--- config.mk ---
export PLATFORM = asap7
export DESIGN_NAME = block_sync_supervisor
export DESIGN_NICKNAME = d
export VERILOG_FILES = /design/src/rtl/pcs_sync_pkg.sv /design/src/rtl/sync_timer.sv /design/src/rtl/block_sync_supervisor.sv
export SDC_FILE = /design/constraint.sdc
export NUM_CORES = 1
export LEC_CHECK = 0
export ABC_AREA = 1
export BUFFER_PORTS_ARGS = -buffer_cell BUFx2_ASAP7_75t_R
export CAP_MARGIN = 40
export CORE_MARGIN = 0.5
export CORE_UTILIZATION = 48
export CORNER = BC
export CTS_BUF_LIST = BUFx4_ASAP7_75t_R BUFx8_ASAP7_75t_R
export DETAILED_ROUTE_END_ITERATION = 10
export GPL_TIMING_DRIVEN = 0
export MAX_ROUTING_LAYER = M5
export PLACE_DENSITY = 0.85
export SLEW_MARGIN = 20
export SYNTH_ARGS = -nofsm -noshare
export SYNTH_HDL_FRONTEND = slang
export SYNTH_HIERARCHICAL = 1
export SYNTH_MINIMUM_KEEP_SIZE = 0
export SYNTH_SLANG_ARGS = --single-unit
--- constraint.sdc ---
# times in ps, capacitances in fF
create_clock -name i_clock -period 320 [get_ports i_clock]
set_clock_uncertainty 15 [all_clocks]
set_input_delay 80 -clock i_clock [delete_from_list [all_inputs] [get_ports i_clock]]
set_output_delay 80 -clock i_clock [all_outputs]
set_load 0.5 [all_outputs]
--- src/rtl/pcs_sync_pkg.sv ---
// pcs_sync_pkg: shared state encoding and default widths for the PCS block sync supervisor
package pcs_sync_pkg;
  localparam int NB_TIMER_DEF = 16;
  localparam int NB_STAT_DEF = 8;
  typedef enum logic [1:0] {
    IDLE    = 2'd0,
    ACQUIRE = 2'd1,
    STABLE  = 2'd2,
    LOCKED  = 2'd3
  } sync_state_t;
endpackage

--- src/rtl/sync_timer.sv ---
// sync_timer: clearable, enableable up-counter with compare-equal output
// i_clock  rising-edge clock
// i_reset  asynchronous active-low reset
// i_clear  synchronous clear to zero, wins over i_enable
// i_enable count up by one
// i_limit  compare value
// o_match  count equals i_limit
module sync_timer
  import pcs_sync_pkg::*;
#(
  parameter int NB_TIMER = NB_TIMER_DEF
) (
  input  logic                i_clock,
  input  logic                i_reset,
  input  logic                i_clear,
  input  logic                i_enable,
  input  logic [NB_TIMER-1:0] i_limit,
  output logic                o_match
);
  logic [NB_TIMER-1:0] count;
  always_ff @(posedge i_clock or negedge i_reset) begin
    if (!i_reset) count <= '0;
    else if (i_clear) count <= '0;
    else if (i_enable) count <= count + 1'b1;
  end
  assign o_match = count == i_limit;
endmodule

--- src/rtl/block_sync_supervisor.sv ---
// block_sync_supervisor: sequences per-lane block sync, restarts stuck lanes, reports stable all-lane lock
// i_clock / i_reset        rising-edge clock, asynchronous active-low reset
// i_enable, i_signal_ok    both high to run, either low forces IDLE
// i_block_lock             per-lane lock from the block sync instances
// i_acquire_limit          cycles allowed in ACQUIRE before restarting unlocked lanes
// i_stable_limit           cycles all lanes must hold lock in STABLE before LOCKED
// o_lane_enable            per-lane enable, all ones outside IDLE
// o_lane_restart           one-cycle resync pulse for lanes unlocked at acquire timeout
// o_all_locked, o_state    lock status and FSM state
// o_loss_cnt, o_restart_cnt saturating statistics, built only with BLOCK_SYNC_SUPERVISOR_STATS_EN
module block_sync_supervisor
  import pcs_sync_pkg::*;
#(
  parameter int N_LANES = 20,
  parameter int NB_TIMER = NB_TIMER_DEF,
  parameter int NB_STAT = NB_STAT_DEF
) (
  input  logic                i_clock,
  input  logic                i_reset,
  input  logic                i_enable,
  input  logic                i_signal_ok,
  input  logic [N_LANES-1:0]  i_block_lock,
  input  logic [NB_TIMER-1:0] i_acquire_limit,
  input  logic [NB_TIMER-1:0] i_stable_limit,
  output logic [N_LANES-1:0]  o_lane_enable,
  output logic [N_LANES-1:0]  o_lane_restart,
  output logic                o_all_locked,
  output logic [1:0]          o_state,
  output logic [NB_STAT-1:0]  o_loss_cnt,
  output logic [NB_STAT-1:0]  o_restart_cnt
);
  sync_state_t state, state_nxt;
  logic run, all_lock, tmatch, timeout, timer_run;
  logic [NB_TIMER-1:0] limit;
  assign run = i_enable & i_signal_ok;
  assign all_lock = &i_block_lock;
  assign limit = state == STABLE ? i_stable_limit : i_acquire_limit;
  // lock completion is checked first, so a timeout coinciding with full lock never restarts
  assign timeout = run && state == ACQUIRE && !all_lock && tmatch;
  // the timer only advances while still waiting; every exit or timeout clears it
  assign timer_run = run && !tmatch && ((state == ACQUIRE && !all_lock) || (state == STABLE && all_lock));
  sync_timer #(.NB_TIMER(NB_TIMER)) u_timer (
    .i_clock (i_clock),
    .i_reset (i_reset),
    .i_clear (!timer_run),
    .i_enable(timer_run),
    .i_limit (limit),
    .o_match (tmatch)
  );
  always_comb begin
    state_nxt = !run             ? IDLE :
                state == IDLE    ? ACQUIRE :
                state == ACQUIRE ? (all_lock ? STABLE : ACQUIRE) :
                state == STABLE  ? (!all_lock ? ACQUIRE : tmatch ? LOCKED : STABLE) :
                                   (all_lock ? LOCKED : ACQUIRE);
  end
  always_ff @(posedge i_clock or negedge i_reset) begin
    if (!i_reset) begin
      state          <= IDLE;
      o_lane_enable  <= '0;
      o_lane_restart <= '0;
      o_all_locked   <= 1'b0;
    end else begin
      state          <= state_nxt;
      o_lane_enable  <= {N_LANES{state_nxt != IDLE}};
      o_lane_restart <= timeout ? ~i_block_lock : '0;
      o_all_locked   <= state_nxt == LOCKED;
    end
  end
  assign o_state = state;
`ifdef BLOCK_SYNC_SUPERVISOR_STATS_EN
  logic loss;
  assign loss = run && state == LOCKED && !all_lock;
  always_ff @(posedge i_clock or negedge i_reset) begin
    if (!i_reset) begin
      o_loss_cnt    <= '0;
      o_restart_cnt <= '0;
    end else begin
      if (loss && !(&o_loss_cnt)) o_loss_cnt <= o_loss_cnt + 1'b1;
      if (timeout && !(&o_restart_cnt)) o_restart_cnt <= o_restart_cnt + 1'b1;
    end
  end
`else
  assign o_loss_cnt = '0;
  assign o_restart_cnt = '0;
`endif
endmodule

==> metrics, run 1 <==
status complete, but fails checks; failing checks negative setup slack; Clock Path Buffers 2; Finished Layout Cells between 500 and 600; final worst slack -34.97 ps; mean area per synthesized cell roughly 0.13 um2; global placement routability congestion roughly 0.58; Hold Violations, Final 0; M4 WL between 100 and 150 um; DRT iter0 DRCs 28; cells after synthesis about 330; WP data required roughly 330 ps; Max-slew headroom slightly below 60%; Tightest Pin Transition 132.7 ps; 1st-pass router iterations 5; FF+latch count, synth 40; area grow syn2layout 33.91%; Crit Path Category reg -> reg; unrepaired setup endpoints after global routing true; max cap viols 0; Via density about 5.9; Die ar. about 110 um2; Synth warnings 33; min Tclk post-route about 350 ps; Port Buffers 98; Reg2Reg Setup Slack -35 ps; number of global-route vias before repair 3,302; core footprint 86.26 um2; H-tree levels 2; Worst path depth 21; Die Y-Extent around 10 um; fillers about 470; r2r startpoint o_state[1]; Remaining DRCs 0; reg2reg path depth 21; via count 3,397; crit end category register; Critical Path End u_timer/count[11]; CTS tree done; worst path buffer plus inverter count 7; M3 WL 429 um; ANT nets after route 0; detailed-routing wirelength on M2 slightly below 300 um; start point of the critical path o_state[1]; Ports 115; fin util between 60% and 70%; Clock Sinks 40; WP data arrival about 370 ps; initial core utilization between 40 and 50%; gr usage total 12.86%; Avg WL per Cell between 1.5 and 2 um; Die Span X roughly 10 um; CP Max Fanout 5; clock latency on the worst-skew pair 43 ps; Max IR drop VDD about 2.2 mV; diode count 0; clock-pin slew on the worst setup and hold paths about 22 ps; share of cells above drive strength 1 between 40% and 50%; drt total wl between 800 and 900 um; Final Power approximately 0.29 mW; placed insts ~550; Num CTS Buffers 5; Final Slew Violations 0; maximum operating frequency about 2800 MHz; CP peak stage delay between 40 and 50 ps; Leak between 20 and 30 nW; slowest cell on the critical path DFFASRHQNx1; largest net degree at the start of global routing 41; Root Buffer BUFx4; final setup violation count 15; commonest non-fill, non-tap cell in the layout BUFx2; Synth cell types 29; CP cell instances INVx2 -> BUFx6f -> BUFx3 -> AND3x1 -> AO21x1 -> XOR2x2 -> AND4x1 -> NAND2x1 -> NOR2x1 -> INVx1 -> AND3x1 -> INVx1 -> AOI21x1 -> NOR2x2 -> BUFx6f -> INVx6 -> NAND2x2 -> NOR2x1 -> NAND2x1 -> OAI21x1 -> AOI21x1; worst hold-check path type in -> reg; Rows 34; Worst setup SP type register; CP delay by family, top simple AND/OR/NAND/NOR gates; DP HPWL about 670 um; final worst path period share 110.9%; most frequent cells in the layout BUFx2 (138), DFFASRHQNx1 (40), TIEHIx1 (40); synthesized cell area ~43 um2; hold slack roughly 28 ps; nets@finish approximately 560; post-route cell area between 50 and 60 um2; sequential area share after synthesis a little over a third; Congestion Overflow GR 0; DP Area 54.78 um2; Power Density between 5000 and 6000 nW/um2; FF-to-FF End u_timer/count[11]; first-pass GRT wire length ~1400 um
==> per-stage QoR <==
step                setup TNS [ps]  setup slack, ps
detailed placement          -560.2           -52.14
finish                      -402.6           -34.97
global placement            -542.9           -49.58
CTS                         -376.9           -32.07
global route                -573.5           -45.61
floorplan                   -156.2           -23.27
==> final cells by class <==
| class | instances | area [um2] | share of cell area [%] |
|---|---|---|---|
| timing repair buffer | 117 | 8.996 | 15.64 |
| tap | 68 | 1.983 | 3.447 |
| tie | 56 | 2.449 | 4.259 |
| buffer | 48 | 4.447 | 7.731 |
| clock inverter | 3 | 0.2770 | 0.4816 |
| inverter | 41 | 1.925 | 3.346 |
| sequential | 40 | 15.16 | 26.36 |
| clock buffer | 5 | 0.5103 | 0.8872 |
| multi-input combinational | 196 | 21.77 | 37.85 |
==> flip-flops by register name (all words and copies together), names as in the netlist <==
| name | cells |
|---|---|
| o_state | 2 |
| o_all_locked | 1 |
| u_timer/count | 16 |
| o_lane_restart | 20 |
| o_lane_enable | 1 |
==> per-layer routing <==
layer / global-route usage, % / share of wire [%] / vias to the layer above
M5: 4.235 / 5.9 / 0
M4: 2.429 / 12 / 65
M6: - / 0 / 0
M3: 20.57 / 49 / 263
M1: - / - / 1302
M7: - / 0 / -
M2: 21.10 / 33 / 1767
==> Yosys cell counts (all sizes together) <==
library cell,instances,area [um2]
AOI211,1,0.1750
OA21,6,0.6124
DFFASRHQN,40,15.16
OR2,2,0.1750
AOI22,2,0.2916
AOI21,5,0.5832
TIELO,1,0.04374
OA211,1,0.1166
NAND2,37,3.412
XOR2,12,1.925
AO21,20,1.750
AND3,23,2.012
INV,41,1.866
OA22,1,0.1458
OAI21,11,1.283
NAND3,4,0.6415
AND2,5,0.4374
BUF,49,4.199
NOR3,26,4.301
NOR2,36,3.324
AND4,4,0.4082
TIEHI,2,0.08748
==> worst min path at each step <==
stage | cells after the start | end | slack, ps | from
3_5_place_dp | 2 | u_timer/count[11] | 40 | u_timer/count[11]
4_1_cts | 2 | o_lane_restart[12] | 29 | i_block_lock[12]
6_report | 2 | o_lane_restart[11] | 28 | i_block_lock[11]
3_3_place_gp | 2 | u_timer/count[11] | 38 | u_timer/count[11]
5_1_grt | 2 | o_lane_restart[14] | 29 | i_block_lock[14]
2_1_floorplan | 2 | u_timer/count[11] | 37 | u_timer/count[11]
==> timing repair <==
item	4_1_cts	5_1_grt
setup endpoints to repair	16	16
setup buffers	16	2
hold buffers	0	0
pin swaps	15	7
cloned	2	0
resized for setup	10	1
==> cell families (layout without fill, tap and decap cells) <==
kind of cell	count (synthesis)	after routing	share of synthesized area, %
AOI/OAI and AO/OA	47	47	11.54
xor gates and xnor gates	12	12	4.481
buffers and inverters	90	214	14.12
DFF	40	40	35.30
other	3	56	0.3055
and+or+nand+nor	137	137	34.25
==> power by group <==
group	internal, mW	switching [mW]
clock network	0.0445	0.0706
logic	0.0395	0.0373
registers	0.102	0.000227
total	0.186	0.108
No activity file was read; power rests on OpenSTA's default activity.
==> inputs of run 2 (changes only) <==
--- a/constraint.sdc
+++ b/constraint.sdc
@@ -3,4 +3,4 @@
 set_clock_uncertainty 15 [all_clocks]
 set_input_delay 80 -clock i_clock [delete_from_list [all_inputs] [get_ports i_clock]]
 set_output_delay 80 -clock i_clock [all_outputs]
-set_load 0.5 [all_outputs]
+set_load 2 [all_outputs]
==> run 2 against run 1 <==
The flow still finishes with violations (negative setup slack). Largest cell class unchanged. Sequential power is essentially flat. Worst hold slack improved by 0.76 ps. Cell count is 0.17% higher. Critical endpoint unchanged. Die area did not move. Design area is 0.33% higher. Core utilization is 0.22 points higher. Register-to-register slack better by 2 ps. First-iteration DRC count rose by 71%. Clock power barely moved.
==> metrics, run 2 (synthesis gave the netlist of run 1 again) <==
status complete, but fails checks; failing checks negative setup slack; Reg2Reg Setup Slack -33 ps (+2 ps); placed insts 548 (unchanged); drt total wl 852 um (-3.1%); Placement Setup Slack -50.62 ps (+1.526 ps); Crit Path Category reg -> reg; Finished Layout Cells 575 (+0.17%); area taken by multi-input logic gates 21.80 um2 (+0.13%); Num CTS Buffers 5 (unchanged); hold depth 2 (unchanged); ANT nets after route 0 (unchanged); Max IR drop VDD 1.896 mV (-13%); commonest non-fill, non-tap cell in the layout BUFx2; unrepaired setup endpoints after global routing true; Hold Violations, Final 0 (unchanged); Die Span X 10.46 um (unchanged); DRT iter0 DRCs 48 (+71%); initial core utilization 49.80% (unchanged); Power Density 5164 nW/um2 (+0.89%); r2r startpoint o_state[1]; global placement routability congestion 0.5813 (-0.22%); Largest Register o_lane_restart; start point of the critical path o_state[1]; Die ar. 109.4 um2 (unchanged); nets@finish 562 (+0.18%); Rows 34 (unchanged); Root Buffer BUFx4; WHS Endpoint o_lane_restart[14]; Avg WL per Cell 1.482 um (-3.2%); DP HPWL 663 um (-0.45%); Congestion Overflow GR 0 (unchanged); min Tclk post-route 352.7 ps (-2.302 ps); CP Max Fanout 7 (+2); core footprint 86.26 um2 (unchanged); clock-pin slew on the worst setup and hold paths 20 ps (-2 ps); Worst setup SP type register; Die Y-Extent 10.46 um (unchanged); final setup violation count 16 (+1); Port Buffers 98 (unchanged); Leak 30.26 nW (+1.3%); worst hold-check path type in -> reg; most frequent cells in the layout BUFx2 (138), DFFASRHQNx1 (40), TIEHIx1 (40); largest net degree at the start of global routing 41 (unchanged); Largest register FFs 20 (unchanged); gr usage total 12.55% (-0.31 points); WP data arrival 367 ps (-3 ps); post-route cell area 57.71 um2 (+0.33%); FF-to-FF End u_timer/count[11]; FF/Latch Area 15.16 um2 (unchanged); final setup TNS -384.5 ps (+18.06 ps); Via density 5.708 (-3.6%); Tightest Pin Transition 132.3 ps (-0.4395 ps); diode count 0 (unchanged); reg2reg path depth 20 (-4.8%); Clock Sinks 40 (unchanged); number of global-route vias before repair 3,115 (-5.7%); 1st-pass router iterations 6 (+1); final worst slack -32.66 ps (+2.302 ps); cts hold-fix bufs 0 (unchanged); via count 3,282 (-3.4%); fillers 426 (-10%); area grow syn2layout 34.35%; share of cells above drive strength 1 42.60% (+0.71 points); Final Slew Violations 0 (unchanged); CTS tree done; Max-slew headroom 58.66% (+0.14 points); final worst path period share 110.2% (-0.72 points); DP Area 54.89 um2 (+0.21%); first-pass GRT wire length 1386 um (-2.5%); crit end category register; clock latency on the worst-skew pair 43 ps (about the same); maximum operating frequency 2836 MHz (+0.65%); hold path startpoint i_block_lock[14]; Ports 115 (unchanged); Remaining DRCs 0 (unchanged); Clock Path Buffers 2 (unchanged); H-tree levels 2 (unchanged); max cap viols 0 (unchanged); WP data required 334 ps (about the same)
run 2: changes by cell type in the layout (fill, tap and decap cells not counted), sizes merged:
cell / previous run / this run
BUF: 170 / 171
run 2: layout make-up:
type                    count  share of cell area [%]
repair buffers            118                   15.79
clock inverters             3                  0.4548
plain buffers              48                   7.807
multi-input cells         196                   37.77
flip-flops and latches     40                   26.28
inverters                  41                   3.335
well taps                  68                   3.436
clock buffers               5                  0.8843
tie cells                  56                   4.245
run 2: where the power goes:
group / internal, mW / switching, mW / leakage [nW]
sequential: 0.102 / 0.000220 / 3.99
clock: 0.0438 / 0.0698 / 0.576
combinational: 0.0394 / 0.0423 / 25.7
run 2: critical path, stage by stage (launching register included):
cell         delay [ps]
DFFASRHQNx1          45
INVx2                11
BUFx6f               16
BUFx6f               14
AND3x1               18
AO21x1               14
XOR2x2               25
AND4x1               22
NAND2x1               8
NOR2x1               12
INVx1                 7
AND3x1               16
INVx1                 9
AOI21x1              11
NOR2x2               25
INVx6                10
NAND2x2              12
NOR2x1               10
NAND2x1              15
OAI21x1              10
AOI21x1              10
run 2: how the worst max path moves through the flow:
stage	depth (start not counted)	slack, ps	to
3_3_place_gp	20	-49	u_timer/count[11]
5_1_grt	20	-42	u_timer/count[11]
3_5_place_dp	20	-51	u_timer/count[11]
4_1_cts	22	-31	u_timer/count[11]
2_1_floorplan	19	-23	u_timer/count[11]
6_report	20	-33	u_timer/count[11]
run 2: repair_timing:
action / in CTS / in global routing
setup buffers: 14 / 4
gates cloned: 2 / 0
gates resized for setup: 7 / 6
setup endpoints to repair: 16 / 16
pin swaps: 15 / 22
run 2: layer usage:
layer	GRT usage, %	routed length, um
M2	20.83	296
M7	-	0
M6	-	0
M5	4.159	45
M4	2.319	84
M3	19.89	427
run 2: per-stage QoR:
step / power [mW] / hold WS [ps] / util, %
2_1_floorplan: 0.1543 / 36.80 / -
6_report: 0.2980 / 29.14 / 66.90
4_1_cts: 0.2997 / 28.91 / 66.51
5_1_grt: 0.3084 / 28.11 / 66.90
3_5_place_dp: 0.1851 / 38.26 / 63.64
3_3_place_gp: 0.1842 / 38.26 / 63.64
==> inputs of run 3 (changes only) <==
--- a/config.mk
+++ b/config.mk
@@ -13,7 +13,6 @@
 export CORNER = BC
 export CTS_BUF_LIST = BUFx4_ASAP7_75t_R BUFx8_ASAP7_75t_R
 export DETAILED_ROUTE_END_ITERATION = 10
-export GPL_TIMING_DRIVEN = 0
 export MAX_ROUTING_LAYER = M5
 export PLACE_DENSITY = 0.85
 export SLEW_MARGIN = 20
==> run 3 against run 2 <==
The run still ends with negative setup slack unresolved. Die area did not move. Sequential cell count did not move. Routed wire length rose by 0.59%. First-iteration DRC count rose by 29%. Clock power rose by 7%. Sequential share of layout area rose by 1.1 points. Design area fell by 4.0%. Core utilization fell by 2.7 points. Sequential power barely moved. Combinational power fell by 12%. Critical path depth fell by 1. Highest routed layer unchanged.
==> metrics, run 3 (synthesis gave the netlist of run 1 again) <==
M3 WL 436 um (+2.1%); Via density 6.017 (+5.4%); Power Density 5352 nW/um2 (+3.6%); Remaining DRCs 0 (unchanged); Hold Violations, Final 0 (unchanged); crit end category register; WP data arrival 366 ps (about the same); ANT nets after route 0 (unchanged); Ports 115 (unchanged); Clock Sinks 40 (unchanged); Finished Layout Cells 544 (-5.4%); Die ar. 109.4 um2 (unchanged); final worst path period share 110.0% (-0.24 points); Final Slew Violations 0 (unchanged); max cap viols 0 (unchanged); clock-pin slew on the worst setup and hold paths 20 ps (about the same); final setup TNS -396.7 ps (-12.15 ps); Final Power 0.2965 mW (-0.52%); number of global-route vias before repair 3,117 (+0.064%); Max IR drop VDD 3.216 mV (+70%); initial core utilization 49.80% (unchanged); Rows 34 (unchanged); 1st-pass router iterations 4 (-2); final setup violation count 16 (unchanged); Die Span X 10.46 um (unchanged); failing checks negative setup slack; CP peak stage delay 49 ps (+4 ps); Max-slew headroom 58.00% (-0.66 points); status complete, but fails checks; share of cells above drive strength 1 38.24% (-4.4 points); Avg WL per Cell 1.575 um (+6.3%); CTS tree done; via count 3,273 (-0.27%); DP HPWL 652.6 um (-1.6%); Congestion Overflow GR 0 (unchanged); clock latency on the worst-skew pair 43 ps (about the same); hold slack 30.25 ps (+1.118 ps); Crit Path Category reg -> reg; Leak 28.74 nW (-5.0%); placed insts 521 (-4.9%); M4 WL 90 um (+7.1%); Tightest Pin Transition 134.4 ps (+2.110 ps); Largest register FFs 20 (unchanged); worst hold-check path type in -> reg; detailed-routing wirelength on M2 277 um (-6.4%); CP Max Fanout 8 (+1); H-tree levels 2 (unchanged); Num CTS Buffers 5 (unchanged); Clock Path Buffers 2 (unchanged); most frequent cells in the layout BUFx2 (98), DFFASRHQNx1 (40), TIEHIx1 (40); final worst slack -31.90 ps (+0.7581 ps); Worst setup SP type register; unrepaired setup endpoints after global routing true; first-pass GRT wire length 1329 um (-4.1%); largest net degree at the start of global routing 41 (unchanged); diode count 0 (unchanged); CP cell instances BUFx3 -> NAND2x2 -> BUFx6f -> AO21x1 -> XOR2x2 -> AND4x1 -> NAND2x1 -> NOR2x1 -> INVx1 -> AND3x1 -> INVx1 -> AOI21x1 -> NOR2x2 -> INVx6 -> NAND2x2 -> NOR2x1 -> NAND2x1 -> OAI21x1 -> AOI21x1; drt total wl 857 um (+0.59%); DRT iter0 DRCs 62 (+29%); Die Y-Extent 10.46 um (unchanged); global placement routability congestion 0.6071 (+4.4%); slowest cell on the critical path DFFASRHQNx1; Port Buffers 98 (unchanged); Largest Register o_lane_restart; core footprint 86.26 um2 (unchanged); Root Buffer BUFx4; gr usage total 12.06% (-0.49 points); WP data required 334 ps (about the same); min Tclk post-route 351.9 ps (-0.7581 ps); area grow syn2layout 28.95%; nets@finish 531 (-5.5%); commonest non-fill, non-tap cell in the layout BUFx2; maximum operating frequency 2842 MHz (+0.22%)
==> run 3: cell types whose count changed in the layout (fill, tap and decap cells not counted), sizes merged <==
cell  change
BUF      -30
INV       -1
==> run 3: through the flow <==
stage	area [um2]	setup WS, ps	utilization [%]
2_1_floorplan	45.77	-23.08	-
3_3_place_gp	52.55	-29.81	60.92
3_5_place_dp	52.55	-33.63	60.92
4_1_cts	54.68	-22.76	63.39
5_1_grt	55.39	-40.45	64.22
6_report	55.39	-31.90	64.22
==> run 3: worst paths after layout <==
check | startpoint | endpoint | slack, ps | depth (start not counted)
worst max-delay path | o_state[0] | u_timer/count[11] | -32 | 19
worst min-delay path | i_block_lock[13] | o_lane_restart[13] | 30 | 2
worst max register to register | o_state[0] | u_timer/count[11] | -32 | 19
worst min register to register | u_timer/count[14] | u_timer/count[14] | 44 | 2
max in group asynchronous | i_reset | u_timer/count[6] | 217 | 1
min in group asynchronous | i_reset | o_lane_restart[1] | 42 | 1
==> run 3: cell type report <==
class,instances,area [um2]
fillers,429,30.87
multi-input cells,196,21.84
flip-flops and latches,40,15.16
repair buffers,135,11.17
tie cells,56,2.449
well taps,68,1.983
inverters,41,1.925
clock buffers,6,0.6853
clock inverters,2,0.1750
==> run 3: per-layer routing <==
layer | track usage, % | vias to the layer above | share of wire (%)
M3 | 19.92 | 254 | 51
M7 | - | - | 0
M1 | - | 1240 | -
M6 | - | 0 | 0
M4 | 2.208 | 62 | 11
M2 | 18.83 | 1717 | 32
M5 | 4.273 | 0 | 6.1
==> run 3: timing repair <==
action,CTS,global route
pin swaps,16,25
setup endpoints to repair,16,16
gates cloned,0,1
hold buffers,0,0
setup buffers,10,4
gates resized for setup,9,5
hold endpoints to repair,0,0
==> run 3: power by group <==
group | switching [mW] | internal [mW]
logic | 0.0402 | 0.0315
registers | 0.000319 | 0.102
clock network | 0.0662 | 0.0558
total | 0.107 | 0.190
==> run 3: critical path: cells and delay by family, from the launching register on <==
family                    cells  cell delay (ps)
AOI/OAI and AO/OA             4               49
buffers and inverters         5               64
and+or+nand+nor               9              129
DFF                           1               49
xor gates and xnor gates      1               25
